===== config.mk =====
export PLATFORM = ihp-sg13g2
export DESIGN_NAME = param_bus_datapath
export DESIGN_NICKNAME = d
export VERILOG_FILES = /design/src/rtl/param_bus_datapath.sv
export SDC_FILE = /design/constraint.sdc
export NUM_CORES = 2
export LEC_CHECK = 0
export BUFFER_PORTS_ARGS = -buffer_cell sg13g2_buf_2
export CAP_MARGIN = 20
export CELL_PAD_IN_SITES_DETAIL_PLACEMENT = 1
export CELL_PAD_IN_SITES_GLOBAL_PLACEMENT = 1
export CORE_MARGIN = 35
export CORE_UTILIZATION = 55
export CTS_CLUSTER_DIAMETER = 100
export CTS_CLUSTER_SIZE = 4
export DETAILED_ROUTE_END_ITERATION = 8
export PLACE_DENSITY = 0.91
export SYNTH_ARGS = -nofsm -noshare
export SYNTH_HDL_FRONTEND = slang
export SYNTH_SLANG_ARGS = --single-unit
export TNS_END_PERCENT = 5

===== constraint.sdc =====
create_clock -name clk -period 9.3 [get_ports clk]
set_input_delay 0.465 -clock clk [delete_from_list [all_inputs] [get_ports clk]]
set_output_delay 0.465 -clock clk [all_outputs]
set_load 0.1 [all_outputs]

===== src/rtl/param_bus_datapath.sv =====
// Single-bus register-transfer datapath; one command per 4-cycle slot.
// Define PARAM_BUS_DATAPATH_MUL_EN to build the signed multiplier (op 11).
module param_bus_datapath #(
  parameter int WIDTH = 32,
  parameter int NREGS = 16,
  parameter int AW    = $clog2(NREGS)
) (
  input  logic             clk,
  input  logic             clr,
  input  logic             cmd_valid,
  output logic             cmd_ready,
  input  logic [3:0]       cmd_op,
  input  logic [AW-1:0]    cmd_ra,
  input  logic [AW-1:0]    cmd_rb,
  input  logic [AW-1:0]    cmd_rc,
  input  logic [WIDTH-1:0] cmd_imm,
  input  logic             cmd_use_imm,
  input  logic             cmd_ba,
  input  logic [WIDTH-1:0] in_port,
  output logic [WIDTH-1:0] out_port,
  output logic             rsp_valid,
  output logic [WIDTH-1:0] rsp_result,
  output logic             rsp_err,
  output logic [WIDTH-1:0] hi_out,
  output logic [WIDTH-1:0] lo_out,
  output logic [WIDTH-1:0] bus_dbg
);

  localparam int SW = $clog2(WIDTH);

  localparam logic [3:0] OP_ADD  = 4'd0;
  localparam logic [3:0] OP_SUB  = 4'd1;
  localparam logic [3:0] OP_AND  = 4'd2;
  localparam logic [3:0] OP_OR   = 4'd3;
  localparam logic [3:0] OP_SHR  = 4'd4;
  localparam logic [3:0] OP_SHRA = 4'd5;
  localparam logic [3:0] OP_SHL  = 4'd6;
  localparam logic [3:0] OP_ROR  = 4'd7;
  localparam logic [3:0] OP_ROL  = 4'd8;
  localparam logic [3:0] OP_NEG  = 4'd9;
  localparam logic [3:0] OP_NOT  = 4'd10;
  localparam logic [3:0] OP_MUL  = 4'd11;
  localparam logic [3:0] OP_MFHI = 4'd12;
  localparam logic [3:0] OP_MFLO = 4'd13;
  localparam logic [3:0] OP_IN   = 4'd14;
  localparam logic [3:0] OP_OUT  = 4'd15;

  typedef enum logic [1:0] {IDLE, T1, T2, T3} state_t;

  state_t state_q, state_d;
  logic   live_q;
  logic   accept;

  logic [3:0]       op_q;
  logic [AW-1:0]    ra_q, rb_q, rc_q;
  logic [WIDTH-1:0] imm_q;
  logic             use_imm_q, ba_q;

  logic [WIDTH-1:0] regs_q [NREGS];
  logic [WIDTH-1:0] y_q, z_lo_q, hi_q, lo_q, out_q;
`ifdef PARAM_BUS_DATAPATH_MUL_EN
  logic [WIDTH-1:0]   z_hi_q;
  logic [2*WIDTH-1:0] prod;
`endif

  logic [WIDTH-1:0] op_a, op_b, bus, alu;
  logic [SW-1:0]    sh;
  int unsigned      rot;

  // live_q holds ready low until the first edge after clr releases
  assign cmd_ready  = live_q && (state_q == IDLE);
  assign accept     = cmd_valid && cmd_ready;
  assign rsp_valid  = (state_q == T3);
  assign rsp_result = rsp_valid ? z_lo_q : '0;
`ifdef PARAM_BUS_DATAPATH_MUL_EN
  assign rsp_err    = 1'b0;
`else
  assign rsp_err    = rsp_valid && (op_q == OP_MUL);
`endif
  assign out_port   = out_q;
  assign hi_out     = hi_q;
  assign lo_out     = lo_q;
  assign bus_dbg    = bus;

  assign op_a = (ba_q && rb_q == '0) ? '0 : regs_q[rb_q];
  assign op_b = use_imm_q ? imm_q : regs_q[rc_q];

  always_comb begin
    state_d = state_q;
    case (state_q)
      IDLE:    if (accept) state_d = T1;
      T1:      state_d = T2;
      T2:      state_d = T3;
      T3:      state_d = IDLE;
      default: state_d = IDLE;
    endcase
  end

  always_comb begin
    bus = '0;
    case (state_q)
      T1: bus = op_a;
      T2: begin
        unique case (1'b1)
          op_q == OP_MFHI: bus = hi_q;
          op_q == OP_MFLO: bus = lo_q;
          op_q == OP_IN:   bus = in_port;
          default:         bus = op_b;
        endcase
      end
      T3:      bus = z_lo_q;
      default: bus = '0;
    endcase
  end

  always_comb begin
    sh  = bus[SW-1:0];
    rot = 32'(sh) % WIDTH;
    alu = bus;
    case (op_q)
      OP_ADD:  alu = y_q + bus;
      OP_SUB:  alu = y_q - bus;
      OP_AND:  alu = y_q & bus;
      OP_OR:   alu = y_q | bus;
      OP_SHR:  alu = y_q >> sh;
      OP_SHRA: alu = $signed(y_q) >>> sh;
      OP_SHL:  alu = y_q << sh;
      OP_ROR:  alu = (y_q >> rot) | (y_q << (WIDTH - rot));
      OP_ROL:  alu = (y_q << rot) | (y_q >> (WIDTH - rot));
      OP_NEG:  alu = '0 - bus;
      OP_NOT:  alu = ~bus;
      default: alu = bus;
    endcase
  end

`ifdef PARAM_BUS_DATAPATH_MUL_EN
  // sign-extended unsigned multiply yields the exact signed product
  assign prod = {{WIDTH{y_q[WIDTH-1]}}, y_q} * {{WIDTH{bus[WIDTH-1]}}, bus};
`endif

  always_ff @(posedge clk or negedge clr) begin
    if (!clr) begin
      state_q   <= IDLE;
      live_q    <= 1'b0;
      op_q      <= '0;
      ra_q      <= '0;
      rb_q      <= '0;
      rc_q      <= '0;
      imm_q     <= '0;
      use_imm_q <= 1'b0;
      ba_q      <= 1'b0;
      y_q       <= '0;
      z_lo_q    <= '0;
      hi_q      <= '0;
      lo_q      <= '0;
      out_q     <= '0;
`ifdef PARAM_BUS_DATAPATH_MUL_EN
      z_hi_q    <= '0;
`endif
      for (int i = 0; i < NREGS; i++) regs_q[i] <= '0;
    end else begin
      state_q <= state_d;
      live_q  <= 1'b1;
      case (state_q)
        IDLE: begin
          if (accept) begin
            op_q      <= cmd_op;
            ra_q      <= cmd_ra;
            rb_q      <= cmd_rb;
            rc_q      <= cmd_rc;
            imm_q     <= cmd_imm;
            use_imm_q <= cmd_use_imm;
            ba_q      <= cmd_ba;
          end
        end
        T1: y_q <= bus;
        T2: begin
`ifdef PARAM_BUS_DATAPATH_MUL_EN
          z_lo_q <= (op_q == OP_MUL) ? prod[WIDTH-1:0] : alu;
          z_hi_q <= (op_q == OP_MUL) ? prod[2*WIDTH-1:WIDTH] : '0;
`else
          z_lo_q <= (op_q == OP_MUL) ? '0 : alu;
`endif
        end
        T3: begin
          unique case (1'b1)
            op_q == OP_OUT: out_q <= bus;
            op_q == OP_MUL: begin
`ifdef PARAM_BUS_DATAPATH_MUL_EN
              hi_q <= z_hi_q;
              lo_q <= z_lo_q;
`endif
            end
            default: regs_q[ra_q] <= bus;
          endcase
        end
        default: ;
      endcase
    end
  end

endmodule

==> summary.txt <==
Clocking
  – TritonCTS Buffers: 216
  – CTS Hold Bufs: 0
  – Clock transition at the registers of the reported paths: 0.02 ns
  – Setup Fix Bufs, Post-CTS: 0
  – Clock Sinks: 661
  – Post-CTS sizing: 0
  – CTS tree: built
  – Clock Path Buffers: 4
  – H-Tree Depth: 5
  – Root Buffer: buf_16
  – Worst skew pair latency: 0.43 ns

Detailed routing
  – Iteration-0 DRC Markers: 6977
  – Post-Route WL: 330 mm
  – Drt drc: 0
  – Final ANT Viol Nets: 0
  – Post-detailed-route wirelength per cell: 56.4 um
  – Vias: 52.9k
  – Drt via density: 9.03
  – First-pass DRT Iterations: 5

Floorplanning
  – I/O pins: 248
  – DIE AREA: 0.217 sq mm
  – Die width: 466 um
  – Standard-cell row count: 103
  – Taps Inserted: 0
  – Die Span Y: 466 um
  – Initial core utilization: 55.9%
  – Core area: 0.154 sq mm

Critical path
  – Worst r2r src: rb_q[0]$_DFFE_PN0P_
  – Worst EP required: 9.58 ns
  – Slowest CP cell: buf_1
  – Crit path max-delay family: buffers and inverters
  – Peak per-stage delay on the critical path: 0.42 ns
  – Worst Path Max Fanout: 8
  – R2r setup slk: 3.04 ns
  – CP arrival: 6.54 ns
  – Worst reg2reg path depth: 26
  – Critical Setup Path Class: flip-flop to flip-flop
  – Crit end category: flip-flop
  – Reg-to-reg endpoint: z_lo_q[21]$_DFFE_PN0P_
  – Levels on crit path: 26
  – Worst Setup Start Kind: flip-flop
  – Cell mode on critical path: buf_1
  – Crit path buffers/inverters: 6

Global route
  – Remaining Overflow, GRT: 0
  – Vias in the first global route: 49.1k
  – Initial antenna violation count: 0
  – First-pass GRT wire length: 459 mm
  – Largest net degree at the start of global routing: 17
  – Total track usage: 18.9%

Synthesis
  – Register bit total from synthesis: 661
  – Synth cell types: 46
  – Synth Instances: 5328
  – Syn avg cell area: 16.2 sq um
  – Netlist Area Pre-Place: 0.0861 sq mm
  – Seq/Total Area, Yosys: 37.6%
  – Yosys warnings: 1
  – Largest area contributor in the netlist: dfrbpq_1
  – Top post-synthesis cells by area: dfrbpq_1 (38%), mux4_1 (13%), a21oi_1 (7.0%)
  – Share of the synthesized area in the top cell type: 37.6%
  – Most used DFF post-synth: dfrbpq_1

Placed design
  – Post-DP Area: 0.0869 sq mm
  – RePlAce Congestion: 0.664
  – Port buffer count: 183
  – Detailed placement HPWL: 231 mm

Final layout
  – Layout cell share with drive strength beyond 1: 7.90%
  – Layout area overhead: 12.7%
  – Fin area: 0.0970 sq mm
  – Final nets: 5938
  – # diodes: 0

Run
  – Max_cap viols: 0

Timing
  – Worst rel slew slack: 59.7%
  – Final setup viols: 0
  – TNS Setup: 0 ns
  – Fin. Hold Viols: 0
  – Clk_skew: 0.0321 ns
  – Slew Limit Fails: 0
  – Hold WS: 0.225 ns
  – Pins over their fanout limit: 1
  – Final period utilization: 67.3%
  – Worst slew pin tran: 1.01 ns
  – Fmax: 160 MHz
  – RSZ-0062 raised after global routing: false
  – Crit path time final: 6.26 ns

Worst hold path
  – Hold Path Origin: cmd_rc[3]
  – Worst min-delay path category: input pin to flip-flop
  – Hold Path Sink: rc_q[3]$_DFFE_PN0P_
  – WHS Path Cells: 3

Status
  – Outcome: finished, violations left
  – Failing checks: max-fanout violations
state kept, by name (all words and copies together), names as in the netlist:
register,count
op_q,4
rb_q,4
ra_q,4
ba_q,1
regs_q,512
live_q,1
y_q,32
state_q,2
z_lo_q,32
rc_q,4
imm_q,32
use_imm_q,1
out_port,32
per-layer routing:
layer | track usage, % | routed length [um] | share of wire, %
Metal2 | 45.8 | 142000 | 43
Metal3 | 26.9 | 131000 | 40
Metal4 | 4.93 | 53900 | 16
Metal5 | 0.242 | 3700 | 1.1
worst min-delay path, stage by stage:
cell	delay [ns]
buf_2	0.06
nand2_1	0.04
o21ai_1	0.04
cell type report:
cell class | instances | area (sq um)
fillers | 9558 | 57000
multi-input cells | 3843 | 46000
flip-flops and latches | 661 | 32400
clock buffers | 223 | 10100
repair buffers | 961 | 7310
inverters | 105 | 659
tie cells | 65 | 472
clock inverters | 5 | 30.8
cells in the mapped netlist (4+ instances only):
library cell,instances
or2_1,17
buf_2,50
inv_2,16
buf_4,59
and2_1,109
nor2b_1,39
nand3_1,93
xnor2_1,88
a21oi_1,668
nand3b_1,15
inv_4,6
mux4_1,295
nor4_2,6
nor2b_2,4
a21o_1,72
mux2_1,282
a21oi_2,4
nand2_1,474
inv_1,81
buf_16,9
nor4_1,16
o21ai_1,479
and4_1,4
a22oi_1,103
nor2_2,4
a221oi_1,132
nand2_2,5
buf_1,541
nand4_1,27
or3_1,7
xor2_1,18
dfrbpq_1,661
buf_8,58
or4_1,5
nor2_1,693
nor3_1,89
nand2b_1,76
and3_1,11
logic make-up (layout without fill, tap and decap cells):
family                    count (synthesis)  count (layout)  synth area share [%]
other                                     2              65                0.0169
and+or+nand+nor                        1701            1701                  15.9
muxes                                   577             577                  19.0
xor gates and xnor gates                106             106                  1.79
DFF                                     661             661                  37.6
buffers and inverters                   822            1294                  8.91
AOI/OAI and AO/OA                      1459            1459                  16.8
worst max-delay path by stage:
stage                   startpoint                      to
4_1_cts        rb_q[0]$_DFFE_PN0P_  z_lo_q[31]$_DFFE_PN0P_
6_report       rb_q[0]$_DFFE_PN0P_  z_lo_q[21]$_DFFE_PN0P_
3_3_place_gp   rc_q[0]$_DFFE_PN0P_  z_lo_q[31]$_DFFE_PN0P_
2_1_floorplan  rc_q[2]$_DFFE_PN0P_  z_lo_q[30]$_DFFE_PN0P_
3_5_place_dp   rb_q[0]$_DFFE_PN0P_  z_lo_q[31]$_DFFE_PN0P_
5_1_grt        rb_q[0]$_DFFE_PN0P_  z_lo_q[30]$_DFFE_PN0P_
metrics by stage:
stage               std cells  utilization (%)  setup WS (ns)
floorplan                5391                -           5.51
global placement         5635             56.4           3.72
detailed placement       5635             56.4           3.55
CTS                      5863             63.0           3.27
global route             5863             63.0           2.86
finish                   5863             63.0           3.04
layout by cell type (no fill, tap or decap), drive strengths merged:
cell type	instances
xnor2	88
xor2	18
tielo	64
mux4	295
nor4	22
and4	4
a21oi	672
mux2	282
a21o	73
nand4	27
nor3	92
dfrbpq	661
or2	17
or4	5
nand3	93
inv	110
tiehi	1
and2	109
nor2b	43
nor2	697
nand2	479
buf	1184
and3	13
nand2b	77
or3	8
a221oi	132
nand3b	15
o21ai	479
a22oi	103
Power is left out: the tool's default activity adds up to more than one toggle a clock period on the data nets, which glitch-free logic cannot reach.
